[src/rtl/stack_frame_ctrl.sv]
// rtl/stack_frame_ctrl.sv - call/return frame sequencer driving a SuperStack
// Optional FRAME_LOCALS_EN: zero-filled locals allocation on call through an extra LOC_OP step.
module stack_frame_ctrl #(
   parameter int WIDTH  = 8,
   parameter int DEPTH  = 3,
   parameter int FRAMES = 4
) (
   input  logic                           clk,
   input  logic                           reset,
   input  logic                           req_valid,
   output logic                           req_ready,
   input  logic                           req_call,
   input  logic [DEPTH:0]                 req_count,
   input  logic [DEPTH:0]                 req_locals,
   output logic                           done,
   output logic [1:0]                     fault,
   output logic [$clog2(FRAMES+1)-1:0]    frame_depth,
   output logic [2:0]                     st_op,
   output logic [WIDTH-1:0]               st_data,
   output logic [DEPTH:0]                 st_offset,
   output logic [DEPTH:0]                 st_underflow_limit,
   output logic [DEPTH:0]                 st_upper_limit,
   input  logic [DEPTH:0]                 st_index,
   input  logic [WIDTH-1:0]               st_out,
   input  logic [1:0]                     st_error
);

   localparam int FD_W = $clog2(FRAMES + 1);

   // Encodings mirror SuperStack.vh
   localparam logic [2:0] OP_NONE                 = 3'd0;
   localparam logic [2:0] OP_INDEX_RESET          = 3'd6;
   localparam logic [2:0] OP_INDEX_RESET_AND_PUSH = 3'd7;

   localparam logic [DEPTH:0]  CNT_ONE  = 1;
   localparam logic [FD_W-1:0] FD_FULL  = FD_W'(FRAMES);
   localparam logic [FD_W-1:0] FD_ONE   = 1;

   localparam logic [1:0] F_NONE  = 2'b00;
   localparam logic [1:0] F_FULL  = 2'b01;
   localparam logic [1:0] F_BAD   = 2'b10;
   localparam logic [1:0] F_STACK = 2'b11;

   typedef enum logic [2:0] {IDLE, RET_OP, RET_RESTORE, LOC_OP, FINISH} state_t;

   state_t state;

   // Saved caller limits {underflow_limit, upper_limit}, indexed by frame depth
   logic [2*(DEPTH+1)-1:0] frame_mem [2**FD_W];

   logic [DEPTH:0] avail;
   logic           call_full;
   logic           call_bad;
   logic           call_take;
   logic           ret_bad;
   logic [1:0]     err_fault;

   always_comb begin
      avail     = st_index - st_underflow_limit;
      call_full = (frame_depth == FD_FULL);
      call_bad  = (req_count > avail);
      call_take = (state == IDLE) && req_valid && req_call && !call_full && !call_bad;
      ret_bad   = (frame_depth == '0) || (req_count > CNT_ONE);
      err_fault = (st_error != 2'b00) ? F_STACK : F_NONE;
   end

`ifdef FRAME_LOCALS_EN
   logic call_locals;
   assign call_locals = (req_locals != '0);
`else
   logic unused_locals;
   assign unused_locals = ^req_locals;
`endif

   always_ff @(posedge clk) begin
      if (reset && call_take) begin
         frame_mem[frame_depth] <= {st_underflow_limit, st_upper_limit};
      end
   end

   always_ff @(posedge clk) begin
      if (!reset) begin
         state              <= IDLE;
         req_ready          <= 1'b1;
         done               <= 1'b0;
         fault              <= F_NONE;
         frame_depth        <= '0;
         st_op              <= OP_NONE;
         st_data            <= '0;
         st_offset          <= '0;
         st_underflow_limit <= '0;
         st_upper_limit     <= '0;
      end else begin
         done <= 1'b0;
         case (state)
            IDLE: begin
               if (req_valid && req_call) begin
                  if (call_full) begin
                     done  <= 1'b1;
                     fault <= F_FULL;
                  end else if (call_bad) begin
                     done  <= 1'b1;
                     fault <= F_BAD;
                  end else begin
                     st_underflow_limit <= st_index - req_count;
                     st_upper_limit     <= st_index;
                     frame_depth        <= frame_depth + FD_ONE;
                     fault              <= F_NONE;
`ifdef FRAME_LOCALS_EN
                     if (call_locals) begin
                        state     <= LOC_OP;
                        req_ready <= 1'b0;
                        st_op     <= OP_INDEX_RESET;
                        st_offset <= st_index + req_locals;
                     end else begin
                        done <= 1'b1;
                     end
`else
                     done <= 1'b1;
`endif
                  end
               end else if (req_valid) begin
                  if (ret_bad) begin
                     done  <= 1'b1;
                     fault <= F_BAD;
                  end else begin
                     // Result (if any) lands at the frame base, dropping the callee's slots
                     state     <= RET_OP;
                     req_ready <= 1'b0;
                     fault     <= F_NONE;
                     st_offset <= st_underflow_limit;
                     if (req_count == CNT_ONE) begin
                        st_op   <= OP_INDEX_RESET_AND_PUSH;
                        st_data <= st_out;
                     end else begin
                        st_op <= OP_INDEX_RESET;
                     end
                  end
               end
            end
            RET_OP: begin
               st_op <= OP_NONE;
               {st_underflow_limit, st_upper_limit} <= frame_mem[frame_depth - FD_ONE];
               frame_depth <= frame_depth - FD_ONE;
               done        <= 1'b1;
               fault       <= err_fault;
               state       <= RET_RESTORE;
            end
            LOC_OP: begin
               st_op <= OP_NONE;
               done  <= 1'b1;
               fault <= err_fault;
               state <= FINISH;
            end
            default: begin
               state     <= IDLE;
               req_ready <= 1'b1;
            end
         endcase
      end
   end

endmodule

[config.mk]
export PLATFORM = ihp-sg13g2
export DESIGN_NAME = stack_frame_ctrl
export DESIGN_NICKNAME = d
export VERILOG_FILES = /design/src/rtl/stack_frame_ctrl.sv
export SDC_FILE = /design/constraint.sdc
export NUM_CORES = 1
export LEC_CHECK = 0
export BUFFER_PORTS_ARGS = -buffer_cell sg13g2_buf_2
export CAP_MARGIN = 20
export CORE_ASPECT_RATIO = 0.75
export CORE_UTILIZATION = 30
export CTS_CLUSTER_DIAMETER = 40
export CTS_CLUSTER_SIZE = 5
export DETAILED_ROUTE_END_ITERATION = 10
export PLACE_DENSITY = 0.56
export SETUP_SLACK_MARGIN = 0.5
export SLEW_MARGIN = 40
export SYNTH_ARGS = -nofsm -noshare
export SYNTH_HDL_FRONTEND = slang
export SYNTH_SLANG_ARGS = --single-unit
[constraint.sdc]
create_clock -name clk -period 1.3 [get_ports clk]
set_input_delay 0.065 -clock clk [delete_from_list [all_inputs] [get_ports clk]]
set_output_delay 0.065 -clock clk [all_outputs]
set_load 0.03 [all_outputs]
# Word-level counts from Yosys, hierarchy flattened
# Memories as Yosys holds them, arrays and structs flattened.
# Index checks and enable logic that the tools add are counted.
[word_totals]
inputBits = 26
ramBits = 64
regBits = 33
mem_count = 1
wordCells = 91
[mem_list]
columns = ["name", "depth", "width", "rd", "rd_ports_with_merged_regs", "wr", "line_no", "text"]
rows = [
  ["frame_mem", 8, 8, 1, 0, 1, "49", "logic [2*(DEPTH+1)-1:0] frame_mem [2**FD_W];"],
]
[op_classes]
n_lt_le_gt_ge = 2
bitwise_logic = 3
addsub = 4
muxes = 38
n_reduce_logical = 22
eq_ne = 11
[op_table]
columns = ["op", "count"]
rows = [
  ["3-bit 2-to-1 mux", 9],
  ["4-bit 2-to-1 mux", 6],
  ["4-bit case mux with 2 select lines", 2],
  ["4-bit AND reduction", 4],
  ["2-bit 2-to-1 mux", 6],
  ["3-bit case mux with 2 select lines", 2],
  ["2-bit inequality test (second input constant)", 5],
  ["1-bit 2-to-1 mux", 9],
  ["3-bit case mux with 3 select lines", 1],
  ["4-bit subtractor", 2],
  ["1-bit logical AND", 6],
  ["3-bit logical NOT", 2],
  ["2-bit nonzero test", 3],
  ["5-bit AND reduction", 1],
  ["4-bit by 1-bit == test with 1-bit output (second input constant)", 1],
  ["4-bit by 1-bit > comparator with 1-bit output (second input constant)", 1],
  ["4-bit > comparator", 1],
  ["1-bit case mux with 2 select lines", 2],
  ["2-bit case mux with 2 select lines", 1],
  ["3-bit by 1-bit adder with 3-bit output (second input constant)", 1],
  ["3-bit by 1-bit == test with 1-bit output (second input constant)", 1],
  ["3-bit by 2-bit == test with 1-bit output (second input constant)", 1],
  ["3-bit == test (second input constant)", 1],
  ["3-bit by 2-bit inequality test with 1-bit output (second input constant)", 1],
  ["8 further kinds", 11],
]

# Depth between registers and ports, before layout
# Gate-level depths: netlist (run 1).
[logic_depth]
word_depth = 8
depth_mapped = 10
ltp_nobuf = 7

# Worst setup path after synthesis (run 1)
# OpenSTA, ideal clock, no wires.
[synth_timing]
path_kind = "register to register"
from = "reg st_underflow_limit[2]"
to = "reg st_underflow_limit[0]"
path_stages_with_launch = 10
path_buffers = 3
period_less_slack_ps = 1443
t_arrival_ps = 1321
path_slack_ps = -143
cell_sequence = "dfrbpq_1 buf_8 xor2_1 xor2_1 a21o_1 nand4_1 buf_8 a21oi_2 buf_8 mux2_1"
[synth_between]
elab_chain_len = 4
[synth_lines]
columns = ["item", "line_no", "text"]
rows = [
  ["start: declaration", "21", "output logic [DEPTH:0] st_underflow_limit,"],
  ["start signal: assignment", "105", "st_underflow_limit <= st_index - req_count;"],
  ["start signal: assignment", "143", "{st_underflow_limit, st_upper_limit} <= frame_mem[frame_depth - FD_ONE];"],
  ["4-bit subtractor", "59", "avail = st_index - st_underflow_limit;"],
  ["4-bit > comparator", "61", "call_bad = (req_count > avail);"],
  ["2-bit inequality test (no line)", "-", ""],
  ["4-bit AND reduction (no line)", "-", ""],
]
# Every way passes these cells.
# A chain may end at the register's enable or synchronous reset.

# Worst setup path after layout (run 1)
[layout_timing]
from = "reg st_underflow_limit[1]"
to = "reg st_upper_limit[3]"
[layout_between]
elab_chain_len = 4
[layout_lines]
columns = ["item", "line_no", "text"]
rows = [
  ["4-bit subtractor", "59", ""],
  ["4-bit > comparator", "61", ""],
  ["2-bit inequality test (no line)", "-", ""],
  ["4-bit AND reduction (no line)", "-", ""],
  ["end signal: assignment", "106", "st_upper_limit <= st_index;"],
  ["end signal: assignment", "143", ""],
  ["end: declaration", "22", "output logic [DEPTH:0] st_upper_limit,"],
]
# Every way passes these cells.

==> flow_metrics.py, run 1 <==
metrics = {
    "routing": {
        "drt-wirelength-per-cell_um": 26.6,
        "metal2Wirelength_um": 9500,
        "dr_wl_metal3_um": 8070,
        "num_vias": 3683,
        "wl_um": 17800,
        "drtIter0Drc": 179,
        "vias_per_cell": 5.48,
        "drtAntennaViolNets": 0,
        "routed-wl-metal4_um": 273,
        "route.detailed.drc": 0,
        "dr.pass1.iters": 5,
    },
    "critical_path": {
        "crit_fanout": 7,
        "cp.arrival_ns": 1.60,
        "start_kind": "flop",
        "slowest_stage": "dfrbpq_2",
        "crit_buf_inv": 2,
        "critPathTopFamily": "compound AO/OA/AOI/OAI gates",
        "r2r_slack_ns": -0.13,
        "cp.required_ns": 1.48,
        "worstPathCellList": "nor2b_2 -> o21ai_1 -> xor2_1 -> a21o_1 -> nand4_1 -> buf_2 -> a21oi_2 -> buf_8 -> mux2_1",
        "ff2ff_path_depth": 9,
        "reg2reg_to": "st_upper_limit[3]",
        "rr_startpoint": "st_underflow_limit[1]",
        "cp-end-kind": "flop",
        "slowest_delay_ns": 0.19,
        "path_depth": 9,
        "worstSetupPathType": "reg2reg",
    },
    "floorplanning": {
        "die_w_um": 233,
        "die_y_um": 184,
        "io_pins": 56,
        "fp.dieArea_um2": 42800,
        "floorplan.initialDensity_pct": 31.1,
        "rows": 38,
        "nWellTaps": 0,
        "coreArea_um2": 28400,
    },
    "power_and_ir_drop": {
        "power_frac_comb_pct": 8.8,
        "switching_power_mw": 1.22,
        "ir_drop_mv": 6.52,
        "p_int_mw": 6.02,
        "powerDensity_nw_per_um2": 620,
        "sw_frac_of_total_pct": 16.8,
        "p_clk_share_pct": 38.8,
        "power_frac_seq_pct": 52.4,
        "cellLeakagePower_nw": 1130,
    },
    "timing": {
        "fin_crit_sh_pct": 110,
        "fmax_ghz": 0.701,
        "rsz0062_at_grt": "yes",
        "tightest_slew_ns": 0.202,
        "worst_slack_ns": -0.127,
        "finClkSkew_ns": 0.00477,
        "relSlewSlack_pct": 91.9,
        "fanout_violations": 1,
        "hold_violations": 0,
        "slew_violations": 0,
        "fin_crit_ns": 1.43,
        "finalSetupViolations": 67,
    },
    "global_route": {
        "grt_pass1_vias": 3957,
        "grt_max_degree": 17,
        "overflow": 0,
        "grt_pass1_wl_um": 27300,
        "antenna_found_initial": 0,
        "grtUsageTotal_pct": 5.64,
    },
    "finish": {
        "post-route-util_pct": 41.1,
        "seq_area_um2": 4330,
        "antenna_cells": 0,
        "nets": 685,
        "fin_area_um2": 11700,
        "layout_common_cells": "tiehi (88), mux2_1 (86), dfrbpq_1 (78)",
        "area_growth_pct": 32.3,
        "finalNonFillerCells": 672,
        "drive_gt1_share_pct": 22.2,
        "fillers": 1726,
        "multi_input_area_um2": 3900,
        "final_common_cell": "tiehi",
    },
    "clock_network": {
        "clockBufferDepth": 2,
        "htreeDepth": 4,
        "cts_root_buf": "buf_8",
        "cts.sinks": 88,
        "cts.clk_slew.worst_paths_ns": 0.03,
        "worstSkewPairLatency_ns": 0.30,
        "cts_buffers": 17,
        "cts_tree": "built",
        "cts_hold_buf": 0,
    },
    "worst_hold_path": {
        "hold_path.class": "in2reg",
        "worstHoldStart": "st_out[2]",
        "min_to": "st_data[2]",
        "hold_depth": 3,
    },
    "placed_design": {
        "io_buffers": 51,
        "hpwl_um": 13300,
        "dpl_cell_area_um2": 10200,
        "place_inst": 611,
        "place_congestion": 0.436,
    },
    "logic_synthesis": {
        "avgSynthCellArea_um2": 20.2,
        "yosysTopAreaCell": "dfrbpq_1",
        "ys_warn_count": 2,
        "synth_ff_type": "dfrbpq_1",
        "ys_ff_latch": 88,
        "syn-cell-area_um2": 8830,
        "yosysTopAreaCellShare_pct": 48.8,
        "ys_seq_area_share_pct": 48.8,
        "synth.distinct_cells": 37,
        "ys_top_cells_by_area": "dfrbpq_1 (49%), mux2_1 (18%), and2_1 (4.4%), buf_8 (3.5%), mux4_1 (3.5%)",
        "synthCells": 436,
    },
    "run_status": {
        "status": "complete, but fails checks",
        "violations": "max-fanout violations, negative setup slack",
    },
    "run": {
        "drv_cap": 0,
    },
}
-- power by group through the flow --
stage                     Sequential (mW)  Combinational, mW  Clock (mW)
after global routing                 3.80              0.691        2.96
after CTS                            3.80              0.605        2.87
after floorplan                      3.84              0.363           0
after detailed placement             3.83              0.517           0
after global placement               3.83              0.513           0
final                                3.80              0.637        2.81
-- cells in the mapped netlist, types with 3 or more instances --
cell / n
a21o_1: 3
a21oi_1: 10
a221oi_1: 9
a22oi_1: 18
and2_1: 43
and3_1: 5
buf_1: 13
buf_2: 10
buf_4: 6
buf_8: 13
dfrbpq_1: 88
inv_1: 11
mux2_1: 86
mux4_1: 8
nand2_1: 13
nand2b_1: 11
nand3_1: 7
nor2_1: 9
nor2b_1: 11
nor3_1: 6
nor3_2: 3
o21ai_1: 23
or2_1: 5
xnor2_1: 5
xor2_1: 4
-- how the worst max path moves through the flow --
stage	start	endpoint
3_3_place_gp	st_underflow_limit[1]	frame_mem[1][3]
5_1_grt	st_underflow_limit[1]	st_upper_limit[3]
4_1_cts	st_underflow_limit[0]	frame_mem[0][7]
2_1_floorplan	st_underflow_limit[2]	st_underflow_limit[0]
6_report	st_underflow_limit[1]	st_upper_limit[3]
3_5_place_dp	st_underflow_limit[1]	frame_mem[3][3]
-- per-stage QoR --
step | setup TNS, ns | worst slack, ns | hold slack [ns] | power (mW)
2_1_floorplan | -2.86 | -0.0714 | 0.264 | 4.20
3_3_place_gp | -2.95 | -0.0613 | 0.298 | 4.34
3_5_place_dp | -4.67 | -0.0891 | 0.296 | 4.35
4_1_cts | -4.84 | -0.0942 | 0.0154 | 7.27
5_1_grt | -15.31 | -0.252 | 0.00725 | 7.46
6_report | -7.45 | -0.127 | 0.0312 | 7.24
-- cell families (layout without fill, tap and decap cells) --
kind of cell | count (synthesis) | after routing | synth area share, %
AO/OA/AOI/OAI | 65 | 65 | 7.84
XOR/XNOR | 9 | 9 | 1.48
buffers and inverters | 54 | 203 | 7.32
flip-flops | 88 | 88 | 48.8
multiplexers | 94 | 94 | 21.1
other | 1 | 88 | 0.0822
AND/OR/NAND/NOR | 125 | 125 | 13.3
-- layout make-up --
class / instances / area share, %
Tie cell: 88 / 5.47
Inverter: 12 / 0.590
Timing Repair Buffer: 159 / 16.2
Multi-Input combinational cell: 293 / 33.4
Clock inverter: 8 / 0.373
Sequential cell: 88 / 37.1
Clock buffer: 24 / 6.85
-- flip-flops by register name, summed over array words and instances, names as in the netlist --
signal              flops
fault                   2
st_underflow_limit      4
state                   3
st_offset               4
st_data                 8
frame_depth             3
done                    1
st_upper_limit          4
frame_mem              56
req_ready               1
st_op                   2
-- per-layer routing --
metal / up-vias / part of all wire, % / GRT usage [%]
Metal2: 1661 / 53 / 13.5
Metal3: 39 / 45 / 9.48
Metal4: 0 / 1.5 / 0
Metal5: - / 0 / 0
Metal1: 1983 / - / -
-- worst min-delay path: cells and delay by family --
family | cells | cell delay, ns
mux | 1 | 0.10
simple gates | 1 | 0.07
buf+inv | 1 | 0.06
-- what timing repair did --
item / CTS / global route
endpoints found under the setup margin: 95 / 93
setup buffers: 18 / 11
pin swaps: 10 / 7
gates resized for setup: 57 / 11
Power figures use the tool's default switching activity.
==> run 2: changes to the inputs <==
--- a/config.mk
+++ b/config.mk
@@ -8,11 +8,11 @@
 export BUFFER_PORTS_ARGS = -buffer_cell sg13g2_buf_2
 export CAP_MARGIN = 20
 export CORE_ASPECT_RATIO = 0.75
-export CORE_UTILIZATION = 30
+export CORE_UTILIZATION = 42
 export CTS_CLUSTER_DIAMETER = 40
 export CTS_CLUSTER_SIZE = 5
 export DETAILED_ROUTE_END_ITERATION = 10
-export PLACE_DENSITY = 0.56
+export PLACE_DENSITY = 0.71
 export SETUP_SLACK_MARGIN = 0.5
 export SLEW_MARGIN = 40
 export SYNTH_ARGS = -nofsm -noshare
==> flow_metrics.py, run 2 (synthesis gave the netlist of run 1 again) <==
metrics = {
    "critical_path": {
        "cp-end-kind": "flop",
        "slowest_stage": "dfrbpq_2",
        "cp_common_cell": "and3_1",
        "cp.required_ns": 1.48,
        "start_kind": "flop",
        "worstSetupPathType": "reg2reg",
        "cp.arrival_ns": 1.62,
        "critPathTopFamily": "simple AND/OR/NAND/NOR gates",
        "slowest_delay_ns": 0.21,
        "crit_fanout": 8,
        "crit_buf_inv": 2,
        "worstPathCellList": "nand2b_2 -> nand3_1 -> and3_1 -> o21ai_1 -> buf_2 -> and3_1 -> buf_8 -> mux2_1",
    },
    "routing": {
        "dr.pass1.iters": 4,
        "vias_per_cell": 5.60,
        "route.detailed.drc": 0,
        "num_vias": 3763,
        "drtIter0Drc": 189,
        "wl_um": 17900,
        "drt-wirelength-per-cell_um": 26.6,
        "drtAntennaViolNets": 0,
    },
    "placed_design": {
        "io_buffers": 51,
        "hpwl_um": 13100,
        "place_congestion": 0.478,
    },
    "timing": {
        "rsz0062_at_grt": "yes",
        "relSlewSlack_pct": 89.1,
        "fanout_violations": 1,
        "finalSetupViolations": 68,
        "slew_violations": 0,
        "fin_crit_sh_pct": 110,
        "worst_slack_ns": -0.135,
        "finClkSkew_ns": 0.00712,
        "fin_crit_ns": 1.43,
        "tightest_slew_ns": 0.273,
        "fmax_ghz": 0.697,
        "setup_tns_ns": -6.57,
        "hold_violations": 0,
    },
    "clock_network": {
        "cts_hold_buf": 0,
        "cts.clk_slew.worst_paths_ns": 0.03,
        "cts_buffers": 17,
        "cts_root_buf": "buf_8",
        "worstSkewPairLatency_ns": 0.30,
        "htreeDepth": 4,
        "cts_tree": "built",
        "cts.sinks": 88,
        "clockBufferDepth": 2,
    },
    "run": {
        "drv_cap": 0,
    },
    "power_and_ir_drop": {
        "cellLeakagePower_nw": 629,
        "powerDensity_nw_per_um2": 620,
        "ir_drop_mv": 5.37,
    },
    "worst_hold_path": {
        "hold_path.class": "in2reg",
    },
    "global_route": {
        "grt_pass1_wl_um": 27800,
        "grt_max_degree": 17,
        "grt_pass1_vias": 4008,
        "antenna_found_initial": 0,
        "grtUsageTotal_pct": 7.55,
        "overflow": 0,
    },
    "floorplanning": {
        "io_pins": 56,
        "rows": 32,
        "coreArea_um2": 20200,
        "nWellTaps": 0,
        "die_y_um": 161,
        "die_w_um": 202,
        "floorplan.initialDensity_pct": 43.7,
        "fp.dieArea_um2": 32500,
    },
    "finish": {
        "top_register": "frame_mem",
        "drive_gt1_share_pct": 21.7,
        "area_growth_pct": 32.4,
        "largest_register_ff_count": 56,
        "nets": 685,
        "antenna_cells": 0,
        "layout_common_cells": "tiehi (88), mux2_1 (86), dfrbpq_1 (79)",
        "post-route-util_pct": 57.8,
        "largest_registers": "frame_mem x56, st_data x8",
        "final_common_cell": "tiehi",
    },
    "run_status": {
        "status": "complete, but fails checks",
        "violations": "max-fanout violations, negative setup slack",
    },
}
run 2: layout make-up:
type                    instances  area (um^2)
clock buffers                  24          800
clock inverters                 8         43.5
fillers                      1023         8520
inverters                      12         72.6
multi-input cells             293         3920
flip-flops and latches         88         4330
tie cells                      88          639
repair buffers                159         1890
run 2: final timing paths:
| path | from | to | slack [ns] | cells after the start |
|---|---|---|---|---|
| setup reg to reg | st_underflow_limit[2] | frame_mem[5][7] | -0.13 | 8 |
| hold reg to reg | frame_mem[1][5] | frame_mem[1][5] | 0.32 | 1 |
| setup / recovery | st_underflow_limit[2] | frame_mem[5][7] | -0.13 | 8 |
| hold / removal | st_out[7] | st_data[7] | 0.03 | 3 |
run 2: through the flow:
step	instance area, um^2	hold slack [ns]	cells	total power [mW]	worst slack, ns
final	11700	0.0305	672	7.25	-0.135
after global routing	11700	0.00793	672	7.45	-0.221
after CTS	11600	0.00870	669	7.26	-0.0960
after detailed placement	10200	0.307	610	4.34	-0.101
after global placement	10200	0.291	610	4.33	-0.0662
after floorplan	9510	0.264	523	4.20	-0.0714
run 2: per-layer routing:
metal   wire (um)  track usage [%]
Metal5          2                0
Metal4        618            0.221
Metal3       7600             11.7
Metal2       9630             19.2
run 2: where the power goes:
group          switching [mW]  internal, mW
registers              0.0331          3.77
logic                   0.297         0.322
clock network           0.908          1.92
total                    1.24          6.01
run 2: what timing repair did:
action | in CTS | in global routing
pin swaps | 22 | 13
setup endpoints to repair | 96 | 94
resized for setup | 54 | 16
setup buffers | 27 | 3
run 2: worst reg2reg max path: stages, from the launching register on:
cell      delay, ns
dfrbpq_2       0.21
nand2b_2       0.11
nand3_1        0.12
and3_1         0.12
o21ai_1        0.16
buf_2          0.16
and3_1         0.16
buf_8          0.10
mux2_1         0.17
==> run 3: changes to the inputs <==
--- a/config.mk
+++ b/config.mk
@@ -5,7 +5,7 @@
 export SDC_FILE = /design/constraint.sdc
 export NUM_CORES = 1
 export LEC_CHECK = 0
-export BUFFER_PORTS_ARGS = -buffer_cell sg13g2_buf_2
+export BUFFER_PORTS_ARGS = -buffer_cell sg13g2_buf_1
 export CAP_MARGIN = 20
 export CORE_ASPECT_RATIO = 0.75
 export CORE_UTILIZATION = 42
@@ -13,6 +13,7 @@
 export CTS_CLUSTER_SIZE = 5
 export DETAILED_ROUTE_END_ITERATION = 10
 export PLACE_DENSITY = 0.71
+export REMOVE_ABC_BUFFERS = 1
 export SETUP_SLACK_MARGIN = 0.5
 export SLEW_MARGIN = 40
 export SYNTH_ARGS = -nofsm -noshare
==> flow_metrics.py, run 3 (synthesis gave the netlist of run 1 again) <==
metrics = {
    "routing": {
        "drt-wirelength-per-cell_um": 27.2,
        "route.detailed.drc": 0,
        "drtIter0Drc": 203,
        "drtAntennaViolNets": 0,
        "num_vias": 3858,
        "vias_per_cell": 5.60,
        "wl_um": 18800,
        "dr.pass1.iters": 4,
    },
    "global_route": {
        "antenna_found_initial": 0,
        "grt_pass1_wl_um": 28300,
        "grt_max_degree": 17,
        "grtUsageTotal_pct": 7.75,
        "grt_pass1_vias": 4012,
        "overflow": 0,
    },
    "timing": {
        "finalSetupViolations": 68,
        "fin_crit_sh_pct": 116,
        "fin_crit_ns": 1.50,
        "fanout_violations": 1,
        "fmax_ghz": 0.665,
        "worst_slack_ns": -0.203,
        "rsz0062_at_grt": "yes",
        "slew_violations": 0,
        "relSlewSlack_pct": 91.6,
        "tightest_slew_ns": 0.210,
        "finClkSkew_ns": 0.0123,
        "whs_ns": 0.0349,
        "hold_violations": 0,
        "setup_tns_ns": -10.25,
    },
    "clock_network": {
        "cts.clk_slew.worst_paths_ns": 0.03,
        "clockBufferDepth": 2,
        "worstSkewPairLatency_ns": 0.30,
        "cts.sinks": 88,
        "cts_root_buf": "buf_8",
        "cts_tree": "built",
        "htreeDepth": 4,
        "cts_buffers": 17,
    },
    "power_and_ir_drop": {
        "ir_drop_mv": 17.0,
        "powerDensity_nw_per_um2": 603,
        "p_int_mw": 6.00,
        "cellLeakagePower_nw": 618,
        "sw_frac_of_total_pct": 16.8,
        "power_frac_comb_pct": 9.6,
        "power_frac_seq_pct": 52.7,
        "p_clk_share_pct": 37.7,
        "switching_power_mw": 1.22,
    },
    "floorplanning": {
        "io_pins": 56,
        "floorplan.initialDensity_pct": 43.7,
        "rows": 32,
        "die_w_um": 202,
        "nWellTaps": 0,
        "fp.dieArea_um2": 32500,
        "die_y_um": 161,
        "coreArea_um2": 20200,
    },
    "placed_design": {
        "io_buffers": 51,
        "dpl_cell_area_um2": 10100,
        "hpwl_um": 13900,
        "place_congestion": 0.486,
    },
    "finish": {
        "largest_register_ff_count": 56,
        "fin_area_um2": 12000,
        "largest_registers": "frame_mem x56, st_data x8",
        "final_common_cell": "buf_1",
        "post-route-util_pct": 59.3,
        "fillers": 1000,
        "top_register": "frame_mem",
        "antenna_cells": 0,
        "drive_gt1_share_pct": 16.1,
        "nets": 709,
        "area_growth_pct": 35.6,
        "layout_common_cells": "buf_1 (119), tiehi (88), mux2_1 (86)",
    },
    "critical_path": {
        "rr_startpoint": "st_underflow_limit[2]",
        "cp.required_ns": 1.48,
        "startpoint": "st_underflow_limit[2]",
        "start_kind": "flop",
        "worstSetupPathType": "reg2reg",
        "crit_fanout": 6,
        "cp.arrival_ns": 1.69,
        "cp-end-kind": "flop",
    },
    "run_status": {
        "status": "complete, but fails checks",
        "violations": "max-fanout violations, negative setup slack",
    },
    "worst_hold_path": {
        "worstHoldStart": "st_out[0]",
        "hold_path.class": "in2reg",
    },
    "run": {
        "drv_cap": 0,
    },
}
==> run 3: critical path, cell delays in order (launching register included) <==
cell	delay, ns
dfrbpq_2	0.21
buf_1	0.09
xor2_1	0.12
xor2_1	0.16
a21o_1	0.10
nand4_1	0.12
buf_4	0.12
a21oi_2	0.12
buf_8	0.11
buf_1	0.07
mux2_1	0.16
==> run 3: power groups by stage <==
stage          clock network [mW]  registers, mW  logic [mW]
3_5_place_dp                    0           3.83       0.525
5_1_grt                      2.87           3.81       0.747
3_3_place_gp                    0           3.83       0.513
6_report                     2.72           3.81       0.695
2_1_floorplan                   0           3.86       0.268
4_1_cts                      2.75           3.81       0.629
==> run 3: final timing paths <==
check / end / slack (ns) / cells past startpoint
max reg2reg: st_upper_limit[1] / -0.20 / 10
max: st_upper_limit[1] / -0.20 / 10
min: st_data[0] / 0.03 / 3
min reg2reg: st_op[0] / 0.32 / 2
==> run 3: per-layer routing <==
metal | global-route usage, % | up-vias | routed length [um] | part of all wire (%)
Metal4 | 0.0690 | 0 | 708 | 3.8
Metal2 | 19.6 | 1720 | 10100 | 54
Metal5 | 0 | - | 0 | 0
Metal1 | - | 2012 | - | -
Metal3 | 12.2 | 126 | 7930 | 42
==> run 3: final cells by class <==
type                    instances  area, um^2  area share [%]
multi-input cells             293        3900            32.5
repair buffers                183        2250            18.8
inverters                      12        68.9           0.576
flip-flops and latches         88        4330            36.2
clock buffers                  17         749            6.26
clock inverters                 8        43.5           0.364
tie cells                      88         639            5.33
==> run 3: timing repair <==
item                                    in CTS  in global routing
resized for setup                           87                 23
hold buffers                                 1                  2
pin swaps                                   12                  8
setup buffers                               21                 21
endpoints found under the setup margin      98                 96
endpoints found under the hold margin        2                  2
==> run 3: through the flow <==
step                worst slack [ns]  std cells  total power, mW
floorplan                     -0.533        481             4.13
detailed placement            -0.257        619             4.36
CTS                           -0.157        666             7.18
global placement              -0.163        619             4.34
global route                  -0.276        689             7.43
finish                        -0.203        689             7.22
